## config.mk

```make
export PLATFORM = ihp-sg13g2
export DESIGN_NAME = kmeans_centroid_update_k3_d4
export DESIGN_NICKNAME = d
export VERILOG_FILES = /design/src/rtl/kmeans_pkg.sv /design/src/rtl/kmeans_serial_div.sv /design/src/rtl/kmeans_centroid_update_k3_d4.sv
export SDC_FILE = /design/constraint.sdc
export NUM_CORES = 2
export LEC_CHECK = 0
export BUFFER_PORTS_ARGS = -buffer_cell sg13g2_buf_2
export CAP_MARGIN = 20
export CORE_ASPECT_RATIO = 0.8
export CORE_UTILIZATION = 50
export DETAILED_ROUTE_END_ITERATION = 12
export HOLD_SLACK_MARGIN = 0.15
export PLACE_DENSITY = 0.7
export SLEW_MARGIN = 10
export SYNTH_ARGS = -nofsm -noshare
export SYNTH_HDL_FRONTEND = slang
export SYNTH_HIERARCHICAL = 1
export SYNTH_SLANG_ARGS = --single-unit
```

## constraint.sdc

```tcl
create_clock -name clk -period 47.2 [get_ports clk]
set_clock_uncertainty 0.2 [all_clocks]
set_input_delay 4.72 -clock clk [delete_from_list [all_inputs] [get_ports clk]]
set_output_delay 4.72 -clock clk [all_outputs]
set_load 0.005 [all_outputs]
```

## src/rtl/kmeans_pkg.sv

```systemverilog
// Shared definitions for the k-means centroid update block: FSM encoding, problem size,
// and accumulator width helper.
package kmeans_pkg;

    localparam int unsigned K = 3;
    localparam int unsigned D = 4;

    typedef enum logic [1:0] {
        ACC,
        DIV,
        DONE
    } state_t;

    // Accumulators hold up to (2^cnt_w - 1) samples of (2^data_w - 1), so this never wraps.
    function automatic int unsigned sum_width(input int unsigned data_w,
                                              input int unsigned cnt_w);
        return data_w + cnt_w;
    endfunction

endpackage

```

## src/rtl/kmeans_serial_div.sv

```systemverilog
// Restoring serial divider: one load cycle on start, then one quotient bit per cycle
// for dividend_width cycles.
module kmeans_serial_div #(
    parameter int unsigned dividend_width = 32,
    parameter int unsigned divisor_width  = 16,
    parameter int unsigned quotient_width = 16
) (
    input  logic                      clk,
    input  logic                      rst,
    input  logic                      start,
    input  logic [dividend_width-1:0] dividend,
    input  logic [divisor_width-1:0]  divisor,
    output logic [quotient_width-1:0] quotient,
    output logic                      busy
);

    localparam int unsigned IterW = $clog2(dividend_width + 1);

    logic [dividend_width-1:0] q_q;
    logic [divisor_width-1:0]  rem_q;
    logic [divisor_width-1:0]  dvs_q;
    logic [IterW-1:0]          iter_q;
    logic [divisor_width:0]    trial;
    logic                      take;

    // Remainder stays below the divisor, so the shifted trial fits in one extra bit.
    always_comb begin
        trial = {rem_q, q_q[dividend_width-1]};
        take  = (trial >= {1'b0, dvs_q});
    end

    always_ff @(posedge clk or posedge rst) begin
        if (rst) begin
            q_q    <= '0;
            rem_q  <= '0;
            dvs_q  <= '0;
            iter_q <= '0;
        end else if (start) begin
            q_q    <= dividend;
            rem_q  <= '0;
            dvs_q  <= divisor;
            iter_q <= IterW'(dividend_width);
        end else if (iter_q != '0) begin
            iter_q <= iter_q - IterW'(1);
            q_q    <= {q_q[dividend_width-2:0], take};
            if (take) begin
                rem_q <= divisor_width'(trial - {1'b0, dvs_q});
            end else begin
                rem_q <= trial[divisor_width-1:0];
            end
        end
    end

    assign quotient = q_q[quotient_width-1:0];
    assign busy     = (iter_q != '0);

endmodule

```

## src/rtl/kmeans_centroid_update_k3_d4.sv

```systemverilog
// Accumulates classified points per centroid, then divides serially to produce new centroids.
// Define KMEANS_UPD_ROUND_EN for round-to-nearest quotients (default build truncates).
module kmeans_centroid_update_k3_d4
    import kmeans_pkg::*;
#(
    parameter int unsigned input_data_width  = 16,
    parameter int unsigned centroid_id_width = 2,
    parameter int unsigned count_width       = 16
) (
    input  logic                         clk,
    input  logic                         rst,
    input  logic [input_data_width-1:0]  centroid0_d0,
    input  logic [input_data_width-1:0]  centroid0_d1,
    input  logic [input_data_width-1:0]  centroid0_d2,
    input  logic [input_data_width-1:0]  centroid0_d3,
    input  logic [input_data_width-1:0]  centroid1_d0,
    input  logic [input_data_width-1:0]  centroid1_d1,
    input  logic [input_data_width-1:0]  centroid1_d2,
    input  logic [input_data_width-1:0]  centroid1_d3,
    input  logic [input_data_width-1:0]  centroid2_d0,
    input  logic [input_data_width-1:0]  centroid2_d1,
    input  logic [input_data_width-1:0]  centroid2_d2,
    input  logic [input_data_width-1:0]  centroid2_d3,
    input  logic                         valid_in,
    output logic                         ready_in,
    input  logic [input_data_width-1:0]  input_data0,
    input  logic [input_data_width-1:0]  input_data1,
    input  logic [input_data_width-1:0]  input_data2,
    input  logic [input_data_width-1:0]  input_data3,
    input  logic [centroid_id_width-1:0] selected_centroid,
    input  logic                         last_in,
    output logic [input_data_width-1:0]  new_centroid0_d0,
    output logic [input_data_width-1:0]  new_centroid0_d1,
    output logic [input_data_width-1:0]  new_centroid0_d2,
    output logic [input_data_width-1:0]  new_centroid0_d3,
    output logic [input_data_width-1:0]  new_centroid1_d0,
    output logic [input_data_width-1:0]  new_centroid1_d1,
    output logic [input_data_width-1:0]  new_centroid1_d2,
    output logic [input_data_width-1:0]  new_centroid1_d3,
    output logic [input_data_width-1:0]  new_centroid2_d0,
    output logic [input_data_width-1:0]  new_centroid2_d1,
    output logic [input_data_width-1:0]  new_centroid2_d2,
    output logic [input_data_width-1:0]  new_centroid2_d3,
    output logic                         done,
    output logic                         overflow
);

    localparam int unsigned SumW  = sum_width(input_data_width, count_width);
    localparam int unsigned NumQ  = K * D;
    localparam int unsigned CycW  = $clog2(SumW + 1);
    localparam int unsigned QIdxW = $clog2(NumQ + 1);
    localparam int unsigned KIdxW = $clog2(K);
    localparam int unsigned DIdxW = $clog2(D);

    localparam logic [QIdxW-1:0]             LastQ   = QIdxW'(NumQ);
    localparam logic [CycW-1:0]              LastCyc = CycW'(SumW);
    localparam logic [centroid_id_width-1:0] NumK    = centroid_id_width'(K);

    typedef logic [input_data_width-1:0] coord_t;

    coord_t                 cent   [NumQ];
    coord_t                 din    [D];
    coord_t                 new_q  [NumQ];
    coord_t                 quot_q [NumQ];
    logic [SumW-1:0]        sum_q  [K][D];
    logic [count_width-1:0] cnt_q  [K];

    state_t                 state_q, state_d;
    logic [QIdxW-1:0]       qidx_q;
    logic [CycW-1:0]        cyc_q;
    logic                   done_q;
    logic                   overflow_q;

    logic                   accept;
    logic                   sel_valid;
    logic [KIdxW-1:0]       sel_k;
    logic [KIdxW-1:0]       div_k;
    logic [DIdxW-1:0]       div_d;
    logic                   div_start;
    logic                   div_busy;
    logic [SumW-1:0]        div_base;
    logic [SumW-1:0]        div_dividend;
    logic [count_width-1:0] div_divisor;
    coord_t                 div_quot;

    assign cent[0]  = centroid0_d0;
    assign cent[1]  = centroid0_d1;
    assign cent[2]  = centroid0_d2;
    assign cent[3]  = centroid0_d3;
    assign cent[4]  = centroid1_d0;
    assign cent[5]  = centroid1_d1;
    assign cent[6]  = centroid1_d2;
    assign cent[7]  = centroid1_d3;
    assign cent[8]  = centroid2_d0;
    assign cent[9]  = centroid2_d1;
    assign cent[10] = centroid2_d2;
    assign cent[11] = centroid2_d3;

    assign din[0] = input_data0;
    assign din[1] = input_data1;
    assign din[2] = input_data2;
    assign din[3] = input_data3;

    assign new_centroid0_d0 = new_q[0];
    assign new_centroid0_d1 = new_q[1];
    assign new_centroid0_d2 = new_q[2];
    assign new_centroid0_d3 = new_q[3];
    assign new_centroid1_d0 = new_q[4];
    assign new_centroid1_d1 = new_q[5];
    assign new_centroid1_d2 = new_q[6];
    assign new_centroid1_d3 = new_q[7];
    assign new_centroid2_d0 = new_q[8];
    assign new_centroid2_d1 = new_q[9];
    assign new_centroid2_d2 = new_q[10];
    assign new_centroid2_d3 = new_q[11];

    assign done     = done_q;
    assign overflow = overflow_q;

    assign accept    = valid_in && ready_in;
    assign sel_valid = (selected_centroid < NumK);
    assign sel_k     = KIdxW'(selected_centroid);
    assign div_k     = KIdxW'(qidx_q >> DIdxW);
    assign div_d     = DIdxW'(qidx_q);

    // Each quotient slot is S+1 cycles: cyc_q==0 loads, the remaining S cycles iterate.
    always_comb begin
        state_d   = state_q;
        ready_in  = 1'b0;
        div_start = 1'b0;
        case (state_q)
            ACC: begin
                ready_in = 1'b1;
                if (valid_in && last_in) state_d = DIV;
            end
            DIV: begin
                if (cyc_q == '0 && qidx_q == LastQ) state_d = DONE;
                else if (cyc_q == '0 && !div_busy) div_start = 1'b1;
            end
            DONE:    state_d = ACC;
            default: state_d = ACC;
        endcase
    end

    // An empty cluster divides its current centroid by one so its timing matches the others.
    always_comb begin
        div_base    = '0;
        div_divisor = count_width'(1);
        if (qidx_q < LastQ) begin
            if (cnt_q[div_k] != '0) begin
                div_base    = sum_q[div_k][div_d];
                div_divisor = cnt_q[div_k];
            end else begin
                div_base = SumW'(cent[qidx_q]);
            end
        end
    end

`ifdef KMEANS_UPD_ROUND_EN
    logic [SumW:0] div_round;
    assign div_round    = {1'b0, div_base} + (SumW + 1)'(div_divisor >> 1);
    assign div_dividend = div_round[SumW-1:0];
`else
    assign div_dividend = div_base;
`endif

    kmeans_serial_div #(
        .dividend_width (SumW),
        .divisor_width  (count_width),
        .quotient_width (input_data_width)
    ) u_div (
        .clk      (clk),
        .rst      (rst),
        .start    (div_start),
        .dividend (div_dividend),
        .divisor  (div_divisor),
        .quotient (div_quot),
        .busy     (div_busy)
    );

    always_ff @(posedge clk or posedge rst) begin
        if (rst) begin
            state_q <= ACC;
        end else begin
            state_q <= state_d;
        end
    end

    always_ff @(posedge clk or posedge rst) begin
        if (rst) begin
            for (int k = 0; k < K; k++) begin
                cnt_q[k] <= '0;
                for (int d = 0; d < D; d++) sum_q[k][d] <= '0;
            end
            for (int i = 0; i < NumQ; i++) begin
                new_q[i]  <= '0;
                quot_q[i] <= '0;
            end
            qidx_q     <= '0;
            cyc_q      <= '0;
            done_q     <= 1'b0;
            overflow_q <= 1'b0;
        end else begin
            done_q <= 1'b0;
            case (state_q)
                ACC: begin
                    qidx_q <= '0;
                    cyc_q  <= '0;
                    if (accept && sel_valid) begin
                        if (&cnt_q[sel_k]) begin
                            overflow_q <= 1'b1;
                        end else begin
                            cnt_q[sel_k] <= cnt_q[sel_k] + count_width'(1);
                            for (int d = 0; d < D; d++) begin
                                sum_q[sel_k][d] <= sum_q[sel_k][d] + SumW'(din[d]);
                            end
                        end
                    end
                end
                DIV: begin
                    if (cyc_q == LastCyc) begin
                        cyc_q  <= '0;
                        qidx_q <= qidx_q + QIdxW'(1);
                    end else begin
                        cyc_q <= cyc_q + CycW'(1);
                    end
                    // Previous slot's quotient is final here, just before the divider reloads.
                    if (cyc_q == '0 && qidx_q != '0) begin
                        quot_q[qidx_q - QIdxW'(1)] <= div_quot;
                    end
                    if (cyc_q == '0 && qidx_q == LastQ) begin
                        for (int i = 0; i < NumQ - 1; i++) new_q[i] <= quot_q[i];
                        new_q[NumQ-1] <= div_quot;
                        done_q        <= 1'b1;
                    end
                end
                DONE: begin
                    for (int k = 0; k < K; k++) begin
                        cnt_q[k] <= '0;
                        for (int d = 0; d < D; d++) sum_q[k][d] <= '0;
                    end
                end
                default: ;
            endcase
        end
    end

endmodule

```

## ihp-sg13g2_excerpts/config.mk

```make
# From ihp-sg13g2/config.mk (excerpt)
# A value set with ?= is a default, which the design's own settings replace.
export DONT_USE_CELLS += \
sg13g2_lgcp_1 \
sg13g2_sighold \
sg13g2_slgcp_1 \
sg13g2_dfrbp_2
export CORE_MARGIN ?= 17.5
export PLACE_DENSITY ?= 0.65
export MIN_ROUTING_LAYER    ?= Metal2
export MAX_ROUTING_LAYER    ?= Metal5
```

## ihp-sg13g2_excerpts/tech.lef

```lef
# From ihp-sg13g2/lef/sg13g2_tech.lef (excerpt)
LAYER Metal2
  TYPE ROUTING ;
  DIRECTION VERTICAL ;
  PITCH 0.48 ;
  WIDTH 0.20 ;
END Metal2
LAYER Metal3
  TYPE ROUTING ;
  DIRECTION HORIZONTAL ;
  PITCH 0.42 ;
  WIDTH 0.20 ;
END Metal3
LAYER Metal4
  TYPE ROUTING ;
  DIRECTION VERTICAL ;
  PITCH 0.48 ;
  WIDTH 0.20 ;
END Metal4
LAYER Metal5
  TYPE ROUTING ;
  DIRECTION HORIZONTAL ;
  PITCH 0.42 ;
  WIDTH 0.20 ;
END Metal5
# From ihp-sg13g2/lef/sg13g2_stdcell.lef (excerpt)
SITE CoreSite
  CLASS CORE ;
  SIZE 0.48 BY 3.78 ;
END CoreSite
```

## ihp-sg13g2_excerpts/setRC.tcl

```tcl
# From ihp-sg13g2/setRC.tcl (excerpt)
# kohm/um and pF/um, for estimates until the routed wires are extracted.
set_layer_rc -layer Metal2 -resistance 2.53519E-03 -capacitance 1.69121E-04
set_layer_rc -layer Metal3 -resistance 1.54329E-03 -capacitance 1.82832E-04
set_layer_rc -layer Metal4 -resistance 6.31424E-04 -capacitance 1.66454E-04
set_layer_rc -layer Metal5 -resistance 6.84051E-04 -capacitance 8.57431E-05
set_wire_rc -signal -resistance 2.07259E-03 -capacitance 1.73072E-04
set_wire_rc -clock -resistance 2.48603E-03 -capacitance 1.44812E-04
```

## ihp-sg13g2_excerpts/cells.lib

```liberty
/* An excerpt, not the whole library; the values are those that the flow read. It holds, for a
   selection of cell families, the type with the most total area after synthesis. Some cells of the
   worst setup path after layout are included. Some of that path's arcs have their delay table, in
   full. Where several tables fit an arc's edges, the slowest sets its delay; tables that set no
   delay on this path are left out. Other cells, attributes and tables are omitted. */
/* ihp-sg13g2/lib/sg13g2_stdcell_typ_1p20V_25C.lib */
library (sg13g2_stdcell_typ_1p20V_25C) {
  delay_model : table_lookup;
  capacitive_load_unit (1,pf);
  leakage_power_unit : "1pW";
  time_unit : "1ns";
  voltage_unit : "1V";
  nom_temperature : 25;
  nom_voltage : 1.2;
  operating_conditions (sg13g2_stdcell_typ_1p20V_25C) {
    process : 1;
    temperature : 25;
    voltage : 1.2;
  }
  lu_table_template (TIMING_DELAY_7x7ds1) {
    variable_1 : input_net_transition;
    variable_2 : total_output_net_capacitance;
  }
  cell (sg13g2_buf_1) {
    area : 7.2576;
    cell_leakage_power : 110.317;
    pin (X) {
      direction : "output";
      function : "A";
      max_capacitance : 0.3;
      timing () {
        related_pin : "A";
        timing_sense : positive_unate;
        timing_type : combinational;
        cell_rise (TIMING_DELAY_7x7ds1) {
          index_1 ("0.0186, 0.0966, 0.174, 0.3294, 0.6408, 1.263, 2.5074");
          index_2 ("0.001, 0.0234, 0.039, 0.0648, 0.108, 0.18, 0.3");
          values ( \
            "0.0497009, 0.115315, 0.158891, 0.230819, 0.350969, 0.551218, 0.884669", \
            "0.0829743, 0.149228, 0.192875, 0.26469, 0.385024, 0.585176, 0.91895", \
            "0.103788, 0.170779, 0.214343, 0.286279, 0.406452, 0.606907, 0.940268", \
            "0.132908, 0.202704, 0.246186, 0.317797, 0.437829, 0.63809, 0.971759", \
            "0.172056, 0.249008, 0.292117, 0.363637, 0.483223, 0.683356, 1.01661", \
            "0.224761, 0.315172, 0.358203, 0.429152, 0.5489, 0.747993, 1.08054", \
            "0.295565, 0.406667, 0.45348, 0.525325, 0.64542, 0.845755, 1.1786" \
          );
        }
      }
    }
    pin (A) {
      direction : "input";
      capacitance : 0.00226339;
    }
  }
  cell (sg13g2_dfrbpq_1) {
    area : 48.9888;
    cell_leakage_power : 510.516;
    pin (Q) {
      direction : "output";
      function : "IQ";
      max_capacitance : 0.3;
    }
    pin (CLK) {
      direction : "input";
      capacitance : 0.00276968;
    }
    pin (D) {
      direction : "input";
      capacitance : 0.00141962;
    }
    pin (RESET_B) {
      direction : "input";
      capacitance : 0.00508666;
    }
    ff (IQ,IQN) {
      clear : "RESET_B'";
      clocked_on : "CLK";
      next_state : "D";
    }
  }
  cell (sg13g2_mux2_1) {
    area : 18.144;
    cell_leakage_power : 246.339;
    pin (X) {
      direction : "output";
      function : "(!S*A0)+(S*A1)";
      max_capacitance : 0.3;
    }
    pin (A0) {
      direction : "input";
      capacitance : 0.00278055;
    }
    pin (A1) {
      direction : "input";
      capacitance : 0.00288461;
    }
    pin (S) {
      direction : "input";
      capacitance : 0.00505031;
    }
  }
  cell (sg13g2_nand3_1) {
    area : 9.072;
    cell_leakage_power : 87.1848;
    pin (Y) {
      direction : "output";
      function : "!(A*B*C)";
      max_capacitance : 0.3;
    }
    pin (A) {
      direction : "input";
      capacitance : 0.00287977;
    }
    pin (B) {
      direction : "input";
      capacitance : 0.00300949;
    }
    pin (C) {
      direction : "input";
      capacitance : 0.00297917;
    }
  }
  cell (sg13g2_o21ai_1) {
    area : 9.072;
    cell_leakage_power : 126.64;
    pin (Y) {
      direction : "output";
      function : "!((A1+A2)*B1)";
      max_capacitance : 0.3;
    }
    pin (A1) {
      direction : "input";
      capacitance : 0.00337155;
    }
    pin (A2) {
      direction : "input";
      capacitance : 0.0033406;
    }
    pin (B1) {
      direction : "input";
      capacitance : 0.00320963;
    }
  }
  cell (sg13g2_xor2_1) {
    area : 14.5152;
    pin (X) {
      direction : "output";
      function : "(A^B)";
      max_capacitance : 0.3;
      timing () {
        related_pin : "B";
        timing_sense : positive_unate;
        timing_type : combinational;
        when : "!A";
        cell_rise (TIMING_DELAY_7x7ds1) {
          index_1 ("0.0186, 0.0966, 0.174, 0.3294, 0.6408, 1.263, 2.5074");
          index_2 ("0.001, 0.0234, 0.039, 0.0648, 0.108, 0.18, 0.3");
          values ( \
            "0.0748588, 0.203347, 0.292217, 0.440351, 0.688996, 1.10486, 1.79748", \
            "0.106176, 0.236836, 0.326459, 0.474968, 0.723575, 1.1395, 1.83238", \
            "0.127468, 0.258204, 0.347816, 0.496313, 0.745252, 1.16054, 1.85355", \
            "0.158904, 0.289961, 0.379787, 0.528071, 0.776976, 1.1926, 1.8856", \
            "0.203132, 0.33678, 0.426962, 0.574869, 0.823816, 1.23898, 1.93141", \
            "0.26273, 0.40308, 0.493507, 0.641577, 0.890709, 1.30495, 1.99694", \
            "0.338786, 0.497061, 0.586137, 0.734581, 0.983348, 1.39776, 2.08997" \
          );
        }
      }
    }
    pin (A) {
      direction : "input";
      capacitance : 0.00574527;
    }
    pin (B) {
      direction : "input";
      capacitance : 0.00513561;
    }
  }
}
```

Yosys cells after proc, flatten, opt, wreduce, memory -nomap -nowiden
Index checks and enable logic that the tools add are counted.

Register bits: 900. Input port bits: 262. Output and inout port bits: 195. Word-level logic and storage cells: 172.

Add/subtract/negate cells: 10. Order comparisons: 10. Equal/unequal tests: 9. Muxes and demuxes: 66. Bitwise logic cells: 5. Reduce and logical (&&, ||, !) cells: 24.

Operators by type and width (number): 384-bit bitwise mux (4); 128-bit demux with 2-bit select (4); 384-bit 2-to-1 mux (2); 384-bit case mux with 2 select lines (1); 128-bit 2-to-1 mux (5); 128-bit binary-select mux with 2-bit select (2); 32-bit 2-to-1 mux (7); 16-bit 2-to-1 mux (13); 192-bit bitwise mux (1); 32-bit by 16-bit adder with 32-bit output (4); 48-bit 2-to-1 mux (2); 96-bit 2-to-1 mux (1); 48-bit case mux with 2 select lines (1); 16-bit binary-select mux with 2-bit select (2); 16-bit binary-select mux with 4-bit select (1); 32-bit binary-select mux with 2-bit select (1); 16-bit demux with 4-bit select (1); 64-bit 2-to-1 mux (1); 48-bit bitwise mux (1); 16-bit demux with 2-bit select (1); 6-bit 2-to-1 mux (3); 18-bit AND reduction (1); 17-bit by 16-bit >= comparator with 1-bit output (1); 16-bit by 1-bit adder with 16-bit output (second input constant) (1); other kinds (35) (63).

Longest topological paths before layout
Word-level depth: 12. Depth in mapped cells: 22. Depth with buffers taken out: 12.

Hierarchy
The synthesis kept the hierarchy.

Modules (own cells, without submodules): kmeans_centroid_update_k3_d4 (times used 1, cells each 4498, area an instance 82664.3 um2, seq. area each 39876.9 um2); kmeans_serial_div (times used 1, cells each 533, area an instance 7950.6 um2, seq. area each 3429.2 um2).

Worst setup path before layout
No wires, ideal clock.

Kind: input -> register. Start: input selected_centroid[0]. End: register sum_q[187] in the netlist's numbering. Library setup time: 0.119 ns. Data arrival time: 6.898 ns. Required time: 46.881 ns. Path slack: 39.983 ns. Cell stages on the path: 20. Buffers on the path: 8. Cell sequence: buf_8 -> buf_16 -> buf_16 -> buf_16 -> mux2_1 -> mux2_1 -> xnor2_1 -> or4_1 -> buf_2 -> nor4_1 -> nor3_2 -> a221oi_1 -> buf_2 -> o21ai_1 -> buf_1 -> a21oi_2 -> buf_8 -> nand4_1 -> xnor2_1 -> a21o_1.

Longest elaborated chain between the ends: 12. Elaborated cells on any way between the ends: 32. Classes of those cells: add/sub (4); order compare (3); eq/ne (2); mux (18); bitwise (1); reduce/logical (4).

Ends and longest elaborated chain: from (decl) (line kmeans_centroid_update_k3_d4.sv:30) `input logic [centroid_id_width-1:0] selected_centroid,`; 2-bit NOT with 3-bit output (not written as such) (line kmeans_centroid_update_k3_d4.sv:210, kmeans_centroid_update_k3_d4.sv:215); 128-bit binary-select mux with 2-bit select (line kmeans_centroid_update_k3_d4.sv:215) `sum_q[sel_k][d] <= sum_q[sel_k][d] + SumW'(din[d]);`; 128-bit 2-to-1 mux (not written as such) (2 in a row) (line kmeans_centroid_update_k3_d4.sv:215); 32-bit by 16-bit adder with 32-bit output (line kmeans_centroid_update_k3_d4.sv:215); 384-bit bitwise mux (4 in a row) (line kmeans_centroid_update_k3_d4.sv:215); 384-bit 2-to-1 mux (line kmeans_centroid_update_k3_d4.sv:210) `if (&cnt_q[sel_k]) begin`; 384-bit 2-to-1 mux (line kmeans_centroid_update_k3_d4.sv:209) `if (accept && sel_valid) begin`; 384-bit case mux with 2 select lines (line kmeans_centroid_update_k3_d4.sv:205) `case (state_q)`; to (signal, indexed assignment) (line kmeans_centroid_update_k3_d4.sv:215); to (decl) (line kmeans_centroid_update_k3_d4.sv:65) `logic [SumW-1:0] sum_q [K][D];`.

Several ways; a longest one is shown, not always the timed one. The select of a mux whose other input is x is not followed. A chain may end at the register's enable or synchronous reset.

Worst setup path in the final report
Start: input selected_centroid[0]. End: register sum_q[120] in the netlist's numbering.

Longest elaborated chain between the ends: 12. Elaborated cells on any way between the ends: 32. Classes of those cells: add/sub (4); order compare (3); eq/ne (2); mux (18); bitwise (1); reduce/logical (4).

Ends and longest elaborated chain (line): 2-bit NOT with 3-bit output (not written as such) (kmeans_centroid_update_k3_d4.sv:210, kmeans_centroid_update_k3_d4.sv:215); 128-bit binary-select mux with 2-bit select, or another cell as far along (kmeans_centroid_update_k3_d4.sv:215); 128-bit 2-to-1 mux (not written as such) or 1-bit logical AND (tied branches) (kmeans_centroid_update_k3_d4.sv:215); 128-bit 2-to-1 mux (not written as such) (kmeans_centroid_update_k3_d4.sv:215); 32-bit by 16-bit adder with 32-bit output or 128-bit demux with 2-bit select (tied branches) (kmeans_centroid_update_k3_d4.sv:215); 384-bit bitwise mux (4 in a row) (kmeans_centroid_update_k3_d4.sv:215); 384-bit 2-to-1 mux (kmeans_centroid_update_k3_d4.sv:210); 384-bit 2-to-1 mux (kmeans_centroid_update_k3_d4.sv:209); 384-bit case mux with 2 select lines (kmeans_centroid_update_k3_d4.sv:205).

Several ways; a longest one is shown, not always the timed one. The select of a mux whose other input is x is not followed.

Cells and area after synthesis, for the excerpt's cell types
Instances and area: dfrbpq_1 (number 884, area of all instances 43306.1 um2); mux2_1 (number 548, area of all instances 9942.9 um2); o21ai_1 (number 497, area of all instances 4508.8 um2); nand3_1 (number 419, area of all instances 3801.2 um2); buf_1 (number 374, area of all instances 2714.3 um2); xor2_1 (number 54, area of all instances 783.8 um2); types not in the excerpt (37) (number 2255, area of all instances 25557.8 um2); total (number 5031, area of all instances 90614.9 um2).

Worst setup path after layout, arc by arc
Loads are pin plus wire capacitance. Wire resistance can move a delay away from a plain table lookup.

Kind: input -> register. Input arrival: 4.7200 ns.

Arc by arc: buf_2 (timing arc A to X, edges rise to rise, input wire delay 0.0001 ns, input transition 0.0001 ns, output load 0.0570 pF, cell delay 0.1289 ns); buf_1 (timing arc A to X, edges rise to rise, input wire delay 0.0041 ns, input transition 0.1229 ns, output load 0.0358 pF, cell delay 0.1907 ns); buf_1 (timing arc A to X, edges rise to rise, input wire delay 0.0001 ns, input transition 0.1515 ns, output load 0.0316 pF, cell delay 0.1868 ns); buf_1 (timing arc A to X, edges rise to rise, input wire delay 0.0010 ns, input transition 0.1348 ns, output load 0.0487 pF, cell delay 0.2299 ns); buf_1 (timing arc A to X, edges rise to rise, input wire delay 0.0013 ns, input transition 0.2031 ns, output load 0.0457 pF, cell delay 0.2383 ns); buf_1 (timing arc A to X, edges rise to rise, input wire delay 0.0007 ns, input transition 0.1917 ns, output load 0.0566 pF, cell delay 0.2665 ns); buf_1 (timing arc A to X, edges rise to rise, input wire delay 0.0007 ns, input transition 0.2352 ns, output load 0.0508 pF, cell delay 0.2594 ns); buf_1 (timing arc A to X, edges rise to rise, input wire delay 0.0005 ns, input transition 0.2118 ns, output load 0.0435 pF, cell delay 0.2343 ns); mux2_1 (timing arc S to X, edges rise to fall, input wire delay 0.0005 ns, input transition 0.1828 ns, output load 0.0105 pF, cell delay 0.2229 ns); a221oi_1 (timing arc B1 to Y, edges fall to rise, input wire delay 0.0001 ns, input transition 0.0562 ns, output load 0.0192 pF, cell delay 0.2721 ns); a21o_1 (timing arc B1 to X, edges rise to rise, input wire delay 0.0002 ns, input transition 0.2951 ns, output load 0.0043 pF, cell delay 0.1422 ns); o21ai_1 (timing arc A2 to Y, edges rise to fall, input wire delay 0.0000 ns, input transition 0.0416 ns, output load 0.0177 pF, cell delay 0.1189 ns); nand2_1 (timing arc A to Y, edges fall to rise, input wire delay 0.0002 ns, input transition 0.1218 ns, output load 0.0076 pF, cell delay 0.0748 ns); nand4_1 (timing arc C to Y, edges rise to fall, input wire delay 0.0001 ns, input transition 0.0579 ns, output load 0.0038 pF, cell delay 0.1145 ns); a21o_1 (timing arc B1 to X, edges fall to fall, input wire delay 0.0000 ns, input transition 0.0907 ns, output load 0.0103 pF, cell delay 0.1471 ns); a221oi_1 (timing arc A1 to Y, edges fall to rise, input wire delay 0.0001 ns, input transition 0.0491 ns, output load 0.0367 pF, cell delay 0.4354 ns); o21ai_1 (timing arc A1 to Y, edges rise to fall, input wire delay 0.0018 ns, input transition 0.5054 ns, output load 0.0123 pF, cell delay 0.2117 ns); buf_1 (timing arc A to X, edges fall to fall, input wire delay 0.0002 ns, input transition 0.1470 ns, output load 0.0511 pF, cell delay 0.2165 ns); buf_1 (timing arc A to X, edges fall to fall, input wire delay 0.0006 ns, input transition 0.1634 ns, output load 0.0394 pF, cell delay 0.1958 ns); nand3_1 (timing arc A to Y, edges fall to rise, input wire delay 0.0004 ns, input transition 0.1277 ns, output load 0.0061 pF, cell delay 0.0749 ns); xor2_1 (timing arc B to X, edges rise to rise, input wire delay 0.0000 ns, input transition 0.0575 ns, output load 0.0154 pF, cell delay 0.1739 ns); a21o_1 (timing arc A2 to X, edges rise to rise, input wire delay 0.0001 ns, input transition 0.1562 ns, output load 0.0061 pF, cell delay 0.1530 ns).

Data arrival time: 9.0211 ns. Required time: 47.2242 ns. Path slack: 38.2031 ns.

==> results.txt <==
Status - complete, but fails checks
Failing checks - fanout limit
CTS sink count - 884
Metal3 Wirelength - 113000 um
Final worst path period share - 0.191
Reg2reg setup slack - 43200 ps
Core footprint - 0.180 sq mm
Largest cells by area after synthesis - dfrbpq_1, mux2_1, o21ai_1
Post-CTS Repair Setup Buffers - 0
Final Slew Violations - 0
Starting Density - 0.504
DP Cell Count - 5560
DRC Markers - 0
CTS buffer count - 128
List of most frequent post-synthesis cells - dfrbpq_1, mux2_1, o21ai_1
CTS tree - built
Layout cell share with drive strength beyond 1 - 0.0979
Max-Cap Viols - 0
Critical Path RT - 47220 ps
Max FO, Critical Path - 8
VDD IR max - 0.000559 V
Detailed Routing Iterations Pass 1 - 5
Post-Syn Area - 0.0906 sq mm
GRT overflow - 0
Post-synth cell types - 43
Max-Slew Margin vs Limit - 0.591
RePlAce Congestion - 0.559
Synthesized flop and latch total - 884
Hold Crit Class - reg2reg
DRT antenna net count - 0
Sequential element share of the synthesized area - 0.478
CP arrival - 9020 ps
WL/cell - 36.9 um
Via Count - 44500
Initial drt markers - 2931
WS Path Type - in2reg
Post-CTS Resized - 0
Count leader, synth - dfrbpq_1
Power Dens Cells - 18.8 mW/mm^2
Die footprint - 0.212 sq mm
Dpl hpwl - 167000 um
Fin cells - 6402
TNS Setup - 0 ps
CTS root buffer - buf_16
Vias in the first global route - 44500
# hold bufs at CTS - 709
Nets - 6664
Clock Path Buffers - 3
# diodes - 0
First-pass GRT wire length - 347000 um
Largest net degree at the start of global routing - 17
Total Power - 2.08 mW
Area share of the largest cell type after synthesis - 0.478
Final worst slack - 38200 ps
Total routed wirelength - 236000 um
Layout area overhead - 22.1%
IO buf count - 456
Final Hold Vio Count - 0
H-tree levels - 4
GRT Total Usage - 0.139
Vias per cell - 6.95
Rows - 100
N_taps - 0
Pre-CTS WS - 37890 ps
Post-Syn Area per Cell - 18.0 sq um
Lkg Pwr - 5290 nW
CTS clk-pin slew, worst paths - 30 ps
Worst skew pair latency - 360 ps
Ys flop type - dfrbpq_1
Final min period - 9000 ps
Post-Synthesis Cells - 5031
Warnings from Yosys - 4
Metal4 wire len - 11200 um
Die W - 511 um
Die H - 416 um
Startpoint types - primary input
Maximum clock rate - 111 MHz
Final setup fails - 0
Max-fanout violation count - 1
RSZ-0062 raised after global routing - no
Antenna violations before repair - 4
Final Core Density - 0.616
Worst-Margin Slew - 1020 ps
Metal2 WL - 111000 um
Worst Setup End Kind - flop
Syn nets - 5293
I/O pins - 457
Synth area leader - dfrbpq_1
-- worst paths after layout --
kind,start,end,cells after the start
worst max register to register,cnt_q[32],sum_q[125],18
worst min-delay path,quot_q[176],new_centroid0_d0[0],1
worst max-delay path,selected_centroid[0],sum_q[120],22
max in group asynchronous,rst,sum_q[101],10
worst min register to register,quot_q[176],new_centroid0_d0[0],1
min in group asynchronous,rst,u_div/rem_q[7],3
-- logic make-up after synthesis --
family          share of synthesized area
buf+inv                            0.0828
mux                                 0.144
simple gates                        0.148
compound gates                      0.116
xor+xnor                           0.0311
flops                               0.478
-- final cells by class --
| cell class | count | area, sq um |
|---|---|---|
| fill | 8361 | 69100 |
| timing repair buffer | 1819 | 20500 |
| clock inverter | 1 | 10.9 |
| clock buffer | 129 | 5850 |
| sequential | 884 | 43300 |
| multi-input combinational | 3350 | 39800 |
| inverter | 219 | 1200 |
-- report_power, final --
group          internal (mW)  total [mW]  switching (mW)
clock                  0.397       0.625           0.225
combinational          0.161       0.334           0.172
sequential              1.09        1.12          0.0370
-- routing by layer --
| layer | part of all wire | GRT usage | vias to the layer above |
|---|---|---|---|
| Metal4 | 0.047 | 0.00533 | 46 |
| Metal3 | 0.48 | 0.237 | 1667 |
| Metal1 | - | - | 21200 |
| Metal2 | 0.47 | 0.318 | 21600 |
| Metal5 | 0.0029 | 0.000737 | - |
-- worst max-delay path, stage by stage --
cell,delay [ps]
buf_2,130
buf_1,190
buf_1,190
buf_1,230
buf_1,240
buf_1,270
buf_1,260
buf_1,230
mux2_1,220
a221oi_1,270
a21o_1,140
o21ai_1,120
nand2_1,70
nand4_1,110
a21o_1,150
a221oi_1,440
o21ai_1,210
buf_1,220
buf_1,200
nand3_1,70
xor2_1,170
a21o_1,150
-- metrics by stage --
stage | hold WS (ps) | instance area (sq um)
3_5_place_dp | 88.7 | 93200
2_1_floorplan | 66.7 | 90600
5_1_grt | 152 | 111000
6_report | 137 | 111000
4_1_cts | 150 | 111000
3_3_place_gp | 78.7 | 93200
-- registers in the layout, indices dropped and copies added (netlist names), 32 cells and up --
signal and flops:
cnt_q 48, quot_q 176, sum_q 384, u_div/q_q 32
-- placed cells by master, fill, tap and decap left out, types with 15 or more instances in the layout --
cell type | netlist | routed
xnor2_1 | 140 | 140
dlygate4sd3_1 | 0 | 712
or4_1 | 15 | 15
or2_1 | 40 | 40
mux4_1 | 80 | 80
o21ai_1 | 497 | 497
buf_16 | 10 | 129
nor2_1 | 192 | 192
mux2_1 | 548 | 548
dfrbpq_1 | 884 | 884
a21oi_1 | 146 | 146
inv_1 | 215 | 215
nand3b_1 | 26 | 26
and2_1 | 73 | 73
a22oi_1 | 188 | 188
nor4_1 | 36 | 36
buf_2 | 56 | 456
a21o_1 | 97 | 97
and3_1 | 70 | 70
a221oi_1 | 87 | 87
nand2b_1 | 70 | 70
xor2_1 | 54 | 54
nor3_1 | 68 | 68
nand3_1 | 419 | 419
nand2_1 | 337 | 337
buf_1 | 374 | 651
nor2b_1 | 81 | 81
nand4_1 | 37 | 37
(Power assumes the default switching activity.)
